==> src/rtl/ssm2603_adc_rx_if.sv <==
// ---------------------------------------------------------------------------
// ssm2603_adc_rx_if
//   Parallel sample hand-off between the SSM2603 ADC capture block and the
//   downstream DSP.
//
//   sample_l / sample_r : signed left/right samples of the last completed pair
//   sample_valid        : a pair is available; held until acknowledged
//   sample_ack          : consumer accepts the current pair
//   overrun             : sticky, a pair was overwritten before it was acked
//   overrun_clr         : clears overrun
//
//   master : the capture block (produces samples)
//   slave  : the consumer (acks samples, clears overrun)
// ---------------------------------------------------------------------------
interface ssm2603_adc_rx_if #(
    parameter int SAMPLE_BITS = 24
);
    logic [SAMPLE_BITS-1:0] sample_l;
    logic [SAMPLE_BITS-1:0] sample_r;
    logic                   sample_valid;
    logic                   sample_ack;
    logic                   overrun;
    logic                   overrun_clr;

    modport master (
        output sample_l,
        output sample_r,
        output sample_valid,
        output overrun,
        input  sample_ack,
        input  overrun_clr
    );

    modport slave (
        input  sample_l,
        input  sample_r,
        input  sample_valid,
        input  overrun,
        output sample_ack,
        output overrun_clr
    );
endinterface

==> src/rtl/ssm2603_adc_rx.sv <==
// ---------------------------------------------------------------------------
// ssm2603_adc_rx
//   Capture side of the SSM2603 codec audio interface. Acts as LRCK master for
//   the ADC path, deserializes I2S-format AUD_ADCDAT into left/right samples
//   and hands each completed stereo pair to the consumer with a valid/ack
//   handshake and a sticky overrun flag. Everything runs on AUD_BCLK.
//
//   Ports:
//     AUD_BCLK    : bit clock, sole clock, rising edge
//     rst_n       : asynchronous active-low reset
//     enable      : 1 = run framing/capture, 0 = hold idle
//     AUD_ADCDAT  : serial ADC data from the codec (changes on falling edge)
//     AUD_ADCLRCK : channel select to the codec, 0 = left, 1 = right
//     bus         : sample hand-off (see ssm2603_adc_rx_if), master side
//
//   Parameters:
//     FRAME_CLKS  : BCLK cycles per LR pair, even
//     SAMPLE_BITS : bits captured per channel, 1 .. FRAME_CLKS/2-1
// ---------------------------------------------------------------------------
module ssm2603_adc_rx #(
    parameter int FRAME_CLKS  = 96,
    parameter int SAMPLE_BITS = 24
) (
    input  logic              AUD_BCLK,
    input  logic              rst_n,
    input  logic              enable,
    input  logic              AUD_ADCDAT,
    output logic              AUD_ADCLRCK,
    ssm2603_adc_rx_if.master  bus
);

    localparam int HALF = FRAME_CLKS / 2;
    localparam int CW   = (FRAME_CLKS > 1) ? $clog2(FRAME_CLKS) : 1;

    typedef logic [CW-1:0]          cnt_t;
    typedef logic [SAMPLE_BITS-1:0] word_t;

    // Counter positions of interest (values of c before the edge).
    localparam cnt_t C_LAST    = cnt_t'(FRAME_CLKS - 1);
    localparam cnt_t C_HALF    = cnt_t'(HALF);
    localparam cnt_t C_L_FIRST = cnt_t'(1);
    localparam cnt_t C_L_LAST  = cnt_t'(SAMPLE_BITS);
    localparam cnt_t C_R_FIRST = cnt_t'(HALF + 1);
    localparam cnt_t C_R_LAST  = cnt_t'(HALF + SAMPLE_BITS);

    // Framing / capture state
    cnt_t  c;
    logic  lrck_q;
    word_t shift_l;
    word_t shift_r;
    word_t hold_l;

    // Output state
    word_t sample_l_q;
    word_t sample_r_q;
    logic  valid_q;
    logic  overrun_q;

    // Combinational helpers
    cnt_t  c_next;
    logic  in_left;
    logic  in_right;
    logic  left_done;
    logic  pair_done;
    logic  overrun_set;
    word_t shift_l_in;
    word_t shift_r_in;

    // NOTE: every signal assigned in always_comb gets a default first so no
    // path can leave it unassigned, which would infer a latch.
    always_comb begin
        c_next      = (c == C_LAST) ? '0 : c + cnt_t'(1);
        in_left     = 1'b0;
        in_right    = 1'b0;
        left_done   = 1'b0;
        pair_done   = 1'b0;
        overrun_set = 1'b0;
        // MSB arrives first, so each new bit enters on the LSB side.
        shift_l_in  = (shift_l << 1) | word_t'(AUD_ADCDAT);
        shift_r_in  = (shift_r << 1) | word_t'(AUD_ADCDAT);

        if (enable) begin
            // I2S: data starts one BCLK after the LRCK transition.
            in_left   = (c >= C_L_FIRST) && (c <= C_L_LAST);
            in_right  = (c >= C_R_FIRST) && (c <= C_R_LAST);
            left_done = (c == C_L_LAST);
            pair_done = (c == C_R_LAST);
        end

        // A pair lands on top of an unacknowledged one. An ack on the same
        // edge hands the old pair over in time, so that is not an overrun.
        overrun_set = pair_done && valid_q && !bus.sample_ack;
    end

    // Framing and deserialization. Leaving enable low parks the frame at
    // c = 0 and discards any partially captured pair.
    // NOTE: sequential state uses non-blocking assignments so every register
    // samples the pre-edge values, independent of statement order.
    always_ff @(posedge AUD_BCLK or negedge rst_n) begin
        if (!rst_n) begin
            c       <= '0;
            lrck_q  <= 1'b0;
            shift_l <= '0;
            shift_r <= '0;
            hold_l  <= '0;
        end else if (!enable) begin
            c       <= '0;
            lrck_q  <= 1'b0;
            shift_l <= '0;
            shift_r <= '0;
            hold_l  <= '0;
        end else begin
            c <= c_next;
            // LRCK is registered from the next count so it moves on the same
            // edge as c and never glitches.
            lrck_q <= (c_next >= C_HALF);
            if (in_left) begin
                shift_l <= shift_l_in;
            end
            if (in_right) begin
                shift_r <= shift_r_in;
            end
            // Park the left word until the right one completes so both
            // outputs of a pair change together.
            if (left_done) begin
                hold_l <= shift_l_in;
            end
        end
    end

    // Sample hand-off. Keeps running while enable is low so the consumer can
    // still drain the last pair and clear overrun.
    always_ff @(posedge AUD_BCLK or negedge rst_n) begin
        if (!rst_n) begin
            sample_l_q <= '0;
            sample_r_q <= '0;
            valid_q    <= 1'b0;
            overrun_q  <= 1'b0;
        end else begin
            if (pair_done) begin
                sample_l_q <= hold_l;
                sample_r_q <= shift_r_in;
                valid_q    <= 1'b1;
            end else if (bus.sample_ack) begin
                valid_q    <= 1'b0;
            end

            // Set wins over clear.
            if (overrun_set) begin
                overrun_q <= 1'b1;
            end else if (bus.overrun_clr) begin
                overrun_q <= 1'b0;
            end
        end
    end

    assign AUD_ADCLRCK      = lrck_q;
    assign bus.sample_l     = sample_l_q;
    assign bus.sample_r     = sample_r_q;
    assign bus.sample_valid = valid_q;
    assign bus.overrun      = overrun_q;

endmodule
==> src/flat_wrapper.sv <==
// flat-port wrapper written by rule: the top's interface ports become plain ports
module ssm2603_adc_rx_flat 
#(
    parameter int FRAME_CLKS  = 96,
    parameter int SAMPLE_BITS = 24
)
  (AUD_BCLK, rst_n, enable, AUD_ADCDAT, AUD_ADCLRCK, bus_sample_l, bus_sample_r, bus_sample_valid, bus_overrun, bus_sample_ack, bus_overrun_clr);
  ssm2603_adc_rx_if #(.SAMPLE_BITS(SAMPLE_BITS)) bus_i ();
  input  logic AUD_BCLK;
  input  logic rst_n;
  input  logic enable;
  input  logic AUD_ADCDAT;
  output logic AUD_ADCLRCK;
  output wire logic [$bits(bus_i.sample_l)-1:0] bus_sample_l;
  output wire logic [$bits(bus_i.sample_r)-1:0] bus_sample_r;
  output wire logic [$bits(bus_i.sample_valid)-1:0] bus_sample_valid;
  output wire logic [$bits(bus_i.overrun)-1:0] bus_overrun;
  input wire logic [$bits(bus_i.sample_ack)-1:0] bus_sample_ack;
  input wire logic [$bits(bus_i.overrun_clr)-1:0] bus_overrun_clr;
  assign bus_sample_l = bus_i.sample_l;
  assign bus_sample_r = bus_i.sample_r;
  assign bus_sample_valid = bus_i.sample_valid;
  assign bus_overrun = bus_i.overrun;
  assign bus_i.sample_ack = bus_sample_ack;
  assign bus_i.overrun_clr = bus_overrun_clr;
  ssm2603_adc_rx #(.FRAME_CLKS(FRAME_CLKS), .SAMPLE_BITS(SAMPLE_BITS)) u_core (.AUD_BCLK(AUD_BCLK), .rst_n(rst_n), .enable(enable), .AUD_ADCDAT(AUD_ADCDAT), .AUD_ADCLRCK(AUD_ADCLRCK), .bus(bus_i));
endmodule
==> config.mk <==
export PLATFORM = ihp-sg13g2
export DESIGN_NAME = ssm2603_adc_rx_flat
export DESIGN_NICKNAME = d
export VERILOG_FILES = /design/src/rtl/ssm2603_adc_rx_if.sv /design/src/rtl/ssm2603_adc_rx.sv /design/src/flat_wrapper.sv
export SDC_FILE = /design/constraint.sdc
export NUM_CORES = 1
export LEC_CHECK = 0
export ABC_CLOCK_PERIOD_IN_PS = 2700
export BUFFER_PORTS_ARGS = -buffer_cell sg13g2_buf_2
export CAP_MARGIN = 5
export CELL_PAD_IN_SITES_DETAIL_PLACEMENT = 1
export CELL_PAD_IN_SITES_GLOBAL_PLACEMENT = 1
export CORE_UTILIZATION = 54
export CTS_BUF_LIST = sg13g2_buf_8
export DETAILED_ROUTE_END_ITERATION = 6
export GPL_TIMING_DRIVEN = 0
export HOLD_SLACK_MARGIN = 0.15
export PLACE_DENSITY = 0.91
export SYNTH_ARGS = -nofsm -noshare
export SYNTH_HDL_FRONTEND = slang
export SYNTH_SLANG_ARGS = --single-unit
==> constraint.sdc <==
create_clock -name AUD_BCLK -period 2.7 [get_ports AUD_BCLK]
set_clock_uncertainty 0.2 [all_clocks]
set_input_delay 0.27 -clock AUD_BCLK [delete_from_list [all_inputs] [get_ports AUD_BCLK]]
set_output_delay 0.27 -clock AUD_BCLK [all_outputs]
set_load 0.03 [all_outputs]
=== Yosys cells after proc, flatten, opt, wreduce, memory -nomap -nowiden ===
Index checks and enable logic that the tools add are counted.

* Order comparisons: 5
* Reduce and logical (&&, ||, !) cells: 7
* Div/mod/pow operators: 0
* Equal/unequal tests: 6
* Multipliers: 0
* Bitwise gates (word level): 2
* Add/subtract/negate cells: 1
* Multiplexer cells: 17
* Shift operators: 0

{| class="wikitable"
|+ Operators by type and width
! operator !! number
|-
| 2-to-1 mux 23 bit || 4
|-
| 2-to-1 mux 24 bit || 2
|-
| bitwise OR 24 x 1 -> 24 bit || 2
|-
| equality test 7 bit, second input constant || 2
|-
| >= comparator 7 x 6 -> 1 bit, second input constant || 2
|-
| 2-to-1 mux 7 bit || 2
|-
| 2-to-1 mux 1 bit || 9
|-
| adder 7 x 1 -> 7 bit, second input constant || 1
|-
| equality test 7 x 5 -> 1 bit, second input constant || 1
|-
| >= comparator 7 x 1 -> 1 bit, second input constant || 1
|-
| less-or-equal comparator 7 x 5 -> 1 bit, second input constant || 1
|-
| less-or-equal comparator 7 bit, second input constant || 1
|-
| != test 2 x 1 -> 1 bit, second input constant || 3
|-
| logical AND 1 bit || 4
|-
| nonzero test 2 bit || 2
|-
| logical NOT 1 bit || 1
|}

* Bits in read-only memories: 0
* Memories kept: 0
* Output and inout port bits: 51
* Bits in writable memories: 0
* Input bits: 6
* Bits in latches: 0
* Word-level logic and storage cells: 47
* Flip-flop bits (word level): 128

=== Longest topological paths before layout ===
Gate-level depths: netlist (run 1).

* Word-level depth: 5
* Gate-level depth with buffers: 8
* Gate-level depth less buffers: 4

=== Worst setup path before layout (run 1) ===
OpenSTA, ideal clock, no wires.

* Kind: reg-to-reg
* Start point: register u_core.c[1]
* End point: register u_core.shift_l[17]
* Arrival time: 998 ps
* Setup slack: 1374 ps
* Cell stages (with the launch flop): 9
* Clock period less this slack: 1326 ps
* Path buffers: 4
* Required time: 2373 ps
* Setup time: 127 ps
* Cells stage by stage: dfrbpq_1 -> buf_8 -> or3_1 -> buf_4 -> a221oi_1 -> buf_8 -> buf_16 -> nand3_1 -> o21ai_1

* Cells in the longest elaborated chain, start to end: 4
* Elaborated cells on any way between the ends: 5
* Classes of those cells: 2 x order compare; 1 x eq/ne; 1 x mux; 1 x reduce/logical

{| class="wikitable"
|+ Ends and longest elaborated chain
! what !! line !! RTL
|-
| from (decl) || ssm2603_adc_rx.sv:47 || <nowiki>cnt_t c;</nowiki>
|-
| from (signal assigned) || ssm2603_adc_rx.sv:113 || <nowiki>c <= c_next;</nowiki>
|-
| >= comparator 7 x 1 -> 1 bit / less-or-equal comparator 7 x 5 -> 1 bit (equally long branches) || ssm2603_adc_rx.sv:84 || <nowiki>in_left = (c >= C_L_FIRST) && (c <= C_L_LAST);</nowiki>
|-
| logical AND 1 bit * || ssm2603_adc_rx.sv:84 ||
|-
| 2-to-1 mux 1 bit * || ssm2603_adc_rx.sv:82 || <nowiki>if (enable) begin</nowiki>
|-
| != test 2 x 1 -> 1 bit (no source line) * || - ||
|-
| to (signal assigned) || ssm2603_adc_rx.sv:118 || <nowiki>shift_l <= shift_l_in;</nowiki>
|-
| to (decl) || ssm2603_adc_rx.sv:49 || <nowiki>word_t shift_l;</nowiki>
|}

Every way passes the cells marked *; elsewhere a longest branch is shown, timed or not.
A chain may end at the register's enable or synchronous reset.

=== Worst setup path after layout (run 1) ===
* Start point: register u_core.c[4]
* End point: register u_core.shift_l[12]

Same word-level chain as after synthesis.

==> results.json, run 1 <==
{
  "status": "complete, but fails checks",
  "violations": "fanout limit",
  "drt-total-wl_mm": 37.87,
  "cts_resized": 0,
  "grt_pass1_vias": 6393,
  "hold_buffers": 112,
  "yosysUniqueCellTypes": 31,
  "port_buffers": 55,
  "postCtsSetupBuffers": 0,
  "period_share_pct": 97.01,
  "antenna_found_initial": 0,
  "hold_viol": 0,
  "synth_top_area_share_pct": 54.99,
  "peakVddDrop_mv": 5.379,
  "antenna_left": 0,
  "yosys_most_used_dff": "dfrbpq_1",
  "ys_ff_latch": 128,
  "p_leak_nw": 380.5,
  "clkSinkCount": 128,
  "synth_warnings": 1,
  "avgSynthCellArea_um2": 19.46,
  "yosysTopAreaCell": "dfrbpq_1",
  "crit_arrival_ns": 2.61,
  "clk_path_buf_depth": 3,
  "drt-vias-per-instance": 7.629,
  "syn_area_um2": 11410,
  "drtPass1Iterations": 5,
  "core_um2": 20820,
  "grt_overflow_total": 0,
  "max-slew-margin-rel_pct": 84.23,
  "n_antenna_cell": 0,
  "min_to": "u_core.shift_l[15]",
  "htree_levels": 5,
  "reg2reg_slack_ns": 0.08,
  "setup.worst_path.class": "flip-flop to flip-flop",
  "hold_depth": 2,
  "rows": 38,
  "wl_per_cell_um": 43.48,
  "cts-root-buf": "buf_8",
  "fmax_mhz": 381.8,
  "drive_gt1_share_pct": 17.34,
  "path_clk_slew_ns": 0.03,
  "route.metal3.wl_mm": 13.27,
  "grt_pass1_wl_mm": 52.32,
  "worst_r2r_endpoint": "u_core.shift_l[12]",
  "setup.worst_path.end_class": "flip-flop",
  "crit_required_ns": 2.69,
  "r2r_start": "u_core.c[4]",
  "final_cell_mix": "128 x dfrbpq_1, 114 x dlygate4sd3_1, 82 x buf_1",
  "critPathLaunchType": "flip-flop",
  "syn2layout_area_growth_pct": 35.09,
  "wl_metal4_mm": 4.969,
  "worst_pin_slew_ns": 0.3953,
  "fin_crit_ns": 2.619,
  "cts_buffers": 49,
  "worst-r2r-cell-count": 11,
  "drc_errors": 0,
  "gr-usage-all-layers_pct": 14.48,
  "cp_max_fo": 8,
  "tritoncts": "built",
  "powerDensity_nw_per_um2": 315.1,
  "worstSkewPairLatency_ns": 0.31,
  "die_y_um": 180.3,
  "num-fill-cells": 1167,
  "fanout_violations": 1,
  "drtIter0Drc": 629,
  "num_tap_cells": 0,
  "worstSetupStartpoint": "u_core.c[4]",
  "globalplace.congestion": 0.4621,
  "yosys-top-cells-area": "dfrbpq_1 55%, mux2_1 11%, and2_1 5.8%, a22oi_1 4.4%, o21ai_1 3.8%",
  "syn_inst": 586,
  "finalWorstSetupSlack_ns": 0.08064,
  "hp-class": "flip-flop to flip-flop",
  "yosysSeqAreaShare_pct": 54.99,
  "start_util_pct": 54.78,
  "finalSetupViolations": 0,
  "final_net_count": 879,
  "vias": 6645,
  "die_x_um": 180.3,
  "final_common_cell": "dfrbpq_1",
  "post-dp-hpwl_mm": 18.17,
  "rsz0062_at_grt": "no",
  "hold_start": "u_core.shift_l[15]",
  "metal2Wirelength_mm": 19.59,
  "grt_max_degree": 17,
  "boundaryPins": 57,
  "drv_slew": 0,
  "tns_ns": 0,
  "die_area_um2": 32520,
  "syn_nets": 592,
  "maxCapViolations": 0,
  "post-place-ws_ns": 0.6746
}
per-stage QoR:
stage / power (mW) / hold WS [ns] / utilization, % / instance area (µm²) / std cells
4_1_cts: 4.745 / 0.1502 / 73.84 / 15380 / 869
3_3_place_gp: 2.754 / 0.07585 / 57.17 / 11900 / 641
6_report: 4.855 / 0.1386 / 74.00 / 15410 / 871
2_1_floorplan: 2.702 / 0.07721 / - / 11410 / 586
5_1_grt: 4.939 / 0.1455 / 74.00 / 15410 / 871
3_5_place_dp: 2.781 / 0.09817 / 59.51 / 12390 / 708
cell type report:
cell class	count	area [µm²]	area share (%)
multi-input cells	399	4384	28.45
plain buffers	56	734.8	4.769
clock buffers	49	1156	7.501
flip-flops and latches	128	6271	40.70
inverters	3	16.33	0.1060
repair buffers	236	2847	18.48
cells by family (layout without fill, tap and decap cells):
kind of cell / after synthesis / count (layout) / share of synthesized area (%)
XOR/XNOR: 4 / 4 / 0.5091
AO/OA/AOI/OAI: 100 / 100 / 8.815
multiplexers: 72 / 72 / 11.46
AND/OR/NAND/NOR: 223 / 223 / 17.65
flip-flops: 128 / 128 / 54.99
buffers and inverters: 59 / 344 / 6.587
metal layers:
| layer | GRT usage [%] | part of all wire (%) |
|---|---|---|
| Metal5 | 0 | 0.11 |
| Metal4 | 2.881 | 13 |
| Metal3 | 17.06 | 35 |
| Metal2 | 41.35 | 52 |
report_power, final:
| part | internal [mW] | switching (mW) | total [mW] |
|---|---|---|---|
| registers | 2.58 | 0.00325 | 2.58 |
| logic | 0.0773 | 0.139 | 0.216 |
| clock network | 1.33 | 0.733 | 2.06 |
synthesized netlist by cell type, drive strengths merged (2+ instances only):
cell	instances
and4	2
buf	56
xor2	2
or2	2
nor2b	26
nor2	8
mux2	72
and2	73
dfrbpq	128
nand2	51
xnor2	2
nand3	28
a221oi	2
a22oi	46
a21oi	4
nand4	23
nor3	2
nand2b	3
o21ai	48
inv	3
and3	2
state kept, by name, summed over array words and instances, names as in the netlist:
name / count
u_core.bus.overrun: 1
u_core.c: 7
u_core.hold_l: 24
u_core.shift_r: 23
u_core.bus.sample_valid: 1
u_core.bus.sample_l: 24
u_core.shift_l: 23
u_core.AUD_ADCLRCK: 1
u_core.bus.sample_r: 24
worst max path at each step:
stage	end	slack (ns)
finish	u_core.shift_l[12]	0.08
global route	u_core.shift_l[12]	0.01
CTS	u_core.shift_l[12]	0.30
detailed placement	u_core.shift_l[21]	0.67
global placement	u_core.bus.sample_l[14]	0.46
floorplan	u_core.shift_l[17]	1.37
critical path, cell delays in order, from the launching register on:
cell,delay (ns)
dfrbpq_1,0.20
buf_4,0.11
buf_1,0.17
inv_1,0.12
a221oi_1,0.23
buf_8,0.14
buf_1,0.33
buf_16,0.17
buf_1,0.19
nand3_1,0.15
o21ai_1,0.09
dlygate4sd3_1,0.41
No activity file was read; power rests on OpenSTA's default activity.
==> inputs of run 2 (changes only) <==
ABC_CLOCK_PERIOD_IN_PS = 3200   (was 2700)
clock period = 3.2 ns   (was 2.7 ns; I/O delays follow)
==> results.json, run 2 (same netlist as run 1, synthesis figures left out) <==
{
  "drc_errors": 0,
  "die_x_um": 180.3,
  "crit_arrival_ns": 2.86,
  "hold_buffers": 111,
  "grt_overflow_total": 0,
  "crit_required_ns": 3.18,
  "tritoncts": "built",
  "fanout_violations": 1,
  "core_um2": 20820,
  "setup.worst_path.class": "flip-flop to flip-flop",
  "hp-class": "flip-flop to flip-flop",
  "worst-path-buf-inv": 8,
  "die_y_um": 180.3,
  "maxCapViolations": 0,
  "post-dp-hpwl_mm": 18.17,
  "dp_cells": 708,
  "worst_pin_slew_ns": 0.3831,
  "status": "complete, but fails checks",
  "globalplace.congestion": 0.4621,
  "setup.worst_path.end_class": "flip-flop",
  "drt-total-wl_mm": 35.05,
  "htree_levels": 5,
  "grt_max_degree": 17,
  "dpl-instance-area_um2": 12390,
  "powerDensity_nw_per_um2": 265.0,
  "drv_slew": 0,
  "clk_path_buf_depth": 3,
  "final_common_cell": "dfrbpq_1",
  "antenna_left": 0,
  "drive_gt1_share_pct": 17.40,
  "die_area_um2": 32520,
  "worstSkewPairLatency_ns": 0.31,
  "rsz0062_at_grt": "no",
  "path_clk_slew_ns": 0.03,
  "fin_crit_ns": 2.876,
  "hold_viol": 0,
  "drt-vias-per-instance": 7.338,
  "crit_chain": "dlygate4sd3_1 -> buf_8 -> or3_1 -> buf_4 -> a221oi_1 -> buf_8 -> buf_1 -> buf_16 -> buf_1 -> nand3_1 -> o21ai_1 -> dlygate4sd3_1",
  "grt_pass1_wl_mm": 53.30,
  "period_share_pct": 89.87,
  "drtPass1Iterations": 5,
  "boundaryPins": 57,
  "final_cell_mix": "128 x dfrbpq_1, 111 x dlygate4sd3_1, 82 x buf_1",
  "tns_ns": 0,
  "grt_pass1_vias": 6522,
  "start_util_pct": 54.78,
  "cp_top_family": "buffers and inverters",
  "gr-usage-all-layers_pct": 14.61,
  "p_leak_nw": 384.8,
  "critical_path.max_stage_delay_ns": 0.39,
  "n_antenna_cell": 0,
  "finalWorstSetupSlack_ns": 0.3241,
  "cts_resized": 0,
  "syn2layout_area_growth_pct": 34.66,
  "stdcell_area_um2": 15360,
  "clkSinkCount": 128,
  "port_buffers": 55,
  "slowest_stage": "dlygate4sd3_1",
  "final_net_count": 876,
  "final_cells": 868,
  "finalSetupViolations": 0,
  "wl_per_cell_um": 40.38,
  "peakVddDrop_mv": 3.506,
  "rows": 38,
  "postCtsSetupBuffers": 0,
  "cts_buffers": 49,
  "num_tap_cells": 0,
  "max-slew-margin-rel_pct": 84.72,
  "vias": 6369,
  "violations": "fanout limit",
  "antenna_found_initial": 0,
  "cp_max_fo": 8,
  "drtIter0Drc": 551,
  "critPathLaunchType": "flip-flop",
  "cts-root-buf": "buf_8",
  "post-place-ws_ns": 1.125,
  "fmax_mhz": 347.7
}
-- run 2: cell count changes in the layout (fill, tap and decap cells not counted), sizes merged --
| cell | delta |
|---|---|
| dlygate4sd3 | -3 |
-- run 2: through the flow --
step	hold WS (ns)	power (mW)	util [%]
3_3_place_gp	0.07585	2.323	57.17
4_1_cts	0.1502	4.003	73.76
5_1_grt	0.1514	4.150	73.76
3_5_place_dp	0.09817	2.346	59.51
6_report	0.1400	4.070	73.76
2_1_floorplan	0.07721	2.280	-
-- run 2: final timing paths --
path	start	to	slack (ns)	cells past startpoint
setup / recovery	u_core.c[0]	u_core.shift_l[14]	0.32	12
hold / removal	u_core.shift_l[20]	u_core.shift_l[21]	0.14	2
setup reg to reg	u_core.c[0]	u_core.shift_l[14]	0.32	12
hold reg to reg	u_core.shift_l[20]	u_core.shift_l[21]	0.14	2
max in group asynchronous	rst_n	u_core.bus.sample_l[10]	1.68	5
min in group asynchronous	rst_n	u_core.shift_r[1]	0.19	2
-- run 2: report_power, final --
part	total, mW	switching, mW	internal [mW]
Clock	1.72	0.599	1.12
Combinational	0.176	0.111	0.0643
Sequential	2.18	0.00243	2.17
-- run 2: metal layers --
metal	routed length (µm)	global-route usage (%)	part of all wire, %	up-vias
Metal1	-	-	-	2737
Metal2	18800	41.35	54	3142
Metal3	12660	18.19	36	486
Metal4	3576	1.962	10	4
Metal5	8	0	0.023	-
-- run 2: worst min-delay path: stages (launching register included) --
cell and delay [ns]:
dfrbpq_1 0.20, nand3_1 0.06, o21ai_1 0.05
-- run 2: cell type report --
class	instances	area (µm²)
plain buffers	56	734.8
clock buffers	49	1156
fillers	1153	5463
inverters	3	16.33
multi-input cells	399	4384
flip-flops and latches	128	6271
repair buffers	233	2798
==> inputs of run 3 (changes only) <==
CAP_MARGIN = 20   (was 5)
CORE_UTILIZATION = 50   (was 54)
PLACE_DENSITY = 0.85   (was 0.91)
==> results.json, run 3 (same netlist as run 1, synthesis figures left out) <==
{
  "powerDensity_nw_per_um2": 259.1,
  "drv_slew": 0,
  "route.metal3.wl_mm": 11.62,
  "globalplace.congestion": 0.4544,
  "timing.hold.ws_ns": 0.1435,
  "critPathLaunchType": "flip-flop",
  "slowest_stage": "dlygate4sd3_1",
  "drtIter0Drc": 452,
  "drtPass1Iterations": 6,
  "clk_path_buf_depth": 3,
  "n_antenna_cell": 0,
  "metal2Wirelength_mm": 18.20,
  "hold_viol": 0,
  "vias": 6120,
  "syn2layout_area_growth_pct": 36.61,
  "crit_required_ns": 3.19,
  "final_common_cell": "dfrbpq_1",
  "max-slew-margin-rel_pct": 84.91,
  "peakVddDrop_mv": 3.723,
  "die_area_um2": 34610,
  "drt-total-wl_mm": 31.90,
  "postCtsSetupBuffers": 0,
  "num-fill-cells": 1312,
  "grt_max_degree": 17,
  "setup.worst_path.end_class": "flip-flop",
  "cp_max_fo": 8,
  "clkSinkCount": 128,
  "boundaryPins": 57,
  "crit_chain": "dlygate4sd3_1 -> buf_8 -> or3_1 -> buf_4 -> a221oi_1 -> buf_8 -> buf_1 -> buf_16 -> buf_1 -> nand3_1 -> o21ai_1 -> dlygate4sd3_1",
  "fmax_mhz": 345.8,
  "period_share_pct": 90.37,
  "p_leak_nw": 455.7,
  "tritoncts": "built",
  "critical_path.max_stage_delay_ns": 0.40,
  "wl_per_cell_um": 36.21,
  "drc_errors": 0,
  "setup.worst_path.class": "flip-flop to flip-flop",
  "worstSkewPairLatency_ns": 0.31,
  "core_um2": 22220,
  "post-dp-hpwl_mm": 17.55,
  "final_cell_mix": "128 x dfrbpq_1, 125 x dlygate4sd3_1, 81 x buf_1",
  "fanout_violations": 1,
  "rsz0062_at_grt": "no",
  "drive_gt1_share_pct": 17.14,
  "stdcell_area_um2": 15580,
  "grt_pass1_vias": 6281,
  "violations": "fanout limit",
  "worst_pin_slew_ns": 0.3785,
  "drt-vias-per-instance": 6.947,
  "cts_buffers": 49,
  "gr-usage-all-layers_pct": 12.61,
  "wl_metal4_mm": 2.001,
  "antenna_left": 0,
  "grt_overflow_total": 0,
  "antenna_found_initial": 0,
  "status": "complete, but fails checks",
  "start_util_pct": 51.33,
  "die_x_um": 186.0,
  "grt_pass1_wl_mm": 48.83,
  "htree_levels": 5,
  "die_y_um": 186.0,
  "fin_util_pct": 70.12,
  "final_net_count": 889,
  "port_buffers": 55,
  "tns_ns": 0,
  "maxCapViolations": 0,
  "fin_crit_ns": 2.892,
  "hp-class": "flip-flop to flip-flop",
  "num_tap_cells": 0,
  "path_clk_slew_ns": 0.03,
  "reg2reg_slack_ns": 0.31,
  "rows": 39,
  "finalSetupViolations": 0,
  "crit_arrival_ns": 2.88,
  "dpl-instance-area_um2": 12380,
  "cts-root-buf": "buf_8"
}
## run 3: cell type report
type,instances,area [µm²],share of cell area (%)
flip-flops and latches,128,6271,40.25
multi-input cells,399,4384,28.14
repair buffers,246,3019,19.38
clock buffers,49,1156,7.418
plain buffers,56,734.8,4.716
inverters,3,16.33,0.1048
## run 3: worst max-delay path: cells and delay by family, from the launching register on
family | cells | cell delay, ns
AO/OA/AOI/OAI | 2 | 0.32
buffers and inverters | 8 | 1.78
AND/OR/NAND/NOR | 2 | 0.29
flip-flops | 1 | 0.16
## run 3: final timing paths
| path | from | end | depth (start not counted) |
|---|---|---|---|
| max | u_core.c[0] | u_core.shift_l[19] | 12 |
| min | u_core.bus.sample_l[10] | u_core.bus.sample_l[10] | 1 |
| max reg2reg | u_core.c[0] | u_core.shift_l[19] | 12 |
| min reg2reg | u_core.bus.sample_l[10] | u_core.bus.sample_l[10] | 1 |
| max in group asynchronous | rst_n | u_core.hold_l[14] | 6 |
| min in group asynchronous | rst_n | u_core.shift_l[5] | 2 |
## run 3: timing repair
action,4_1_cts,5_1_grt
endpoints found under the setup margin,0,0
gates resized for setup,0,0
hold endpoints to repair,73,0
hold buffers,125,0
## run 3: metrics by stage
step	total power, mW	setup slack, ns	instances
2_1_floorplan	2.280	1.874	586
3_3_place_gp	2.324	0.8957	641
3_5_place_dp	2.345	1.094	707
4_1_cts	3.996	0.4541	881
5_1_grt	4.124	0.2078	881
6_report	4.037	0.3083	881
## run 3: power by group
| part | switching, mW | internal, mW |
|---|---|---|
| registers | 0.00191 | 2.17 |
| logic | 0.104 | 0.0654 |
| clock network | 0.573 | 1.12 |
## run 3: metal layers
layer | GRT usage, % | share of wire [%] | vias to the layer above
Metal2 | 35.61 | 57 | 3069
Metal5 | 0 | 0.24 | -
Metal4 | 0.9814 | 6.3 | 5
Metal1 | - | - | 2770
Metal3 | 16.09 | 36 | 276
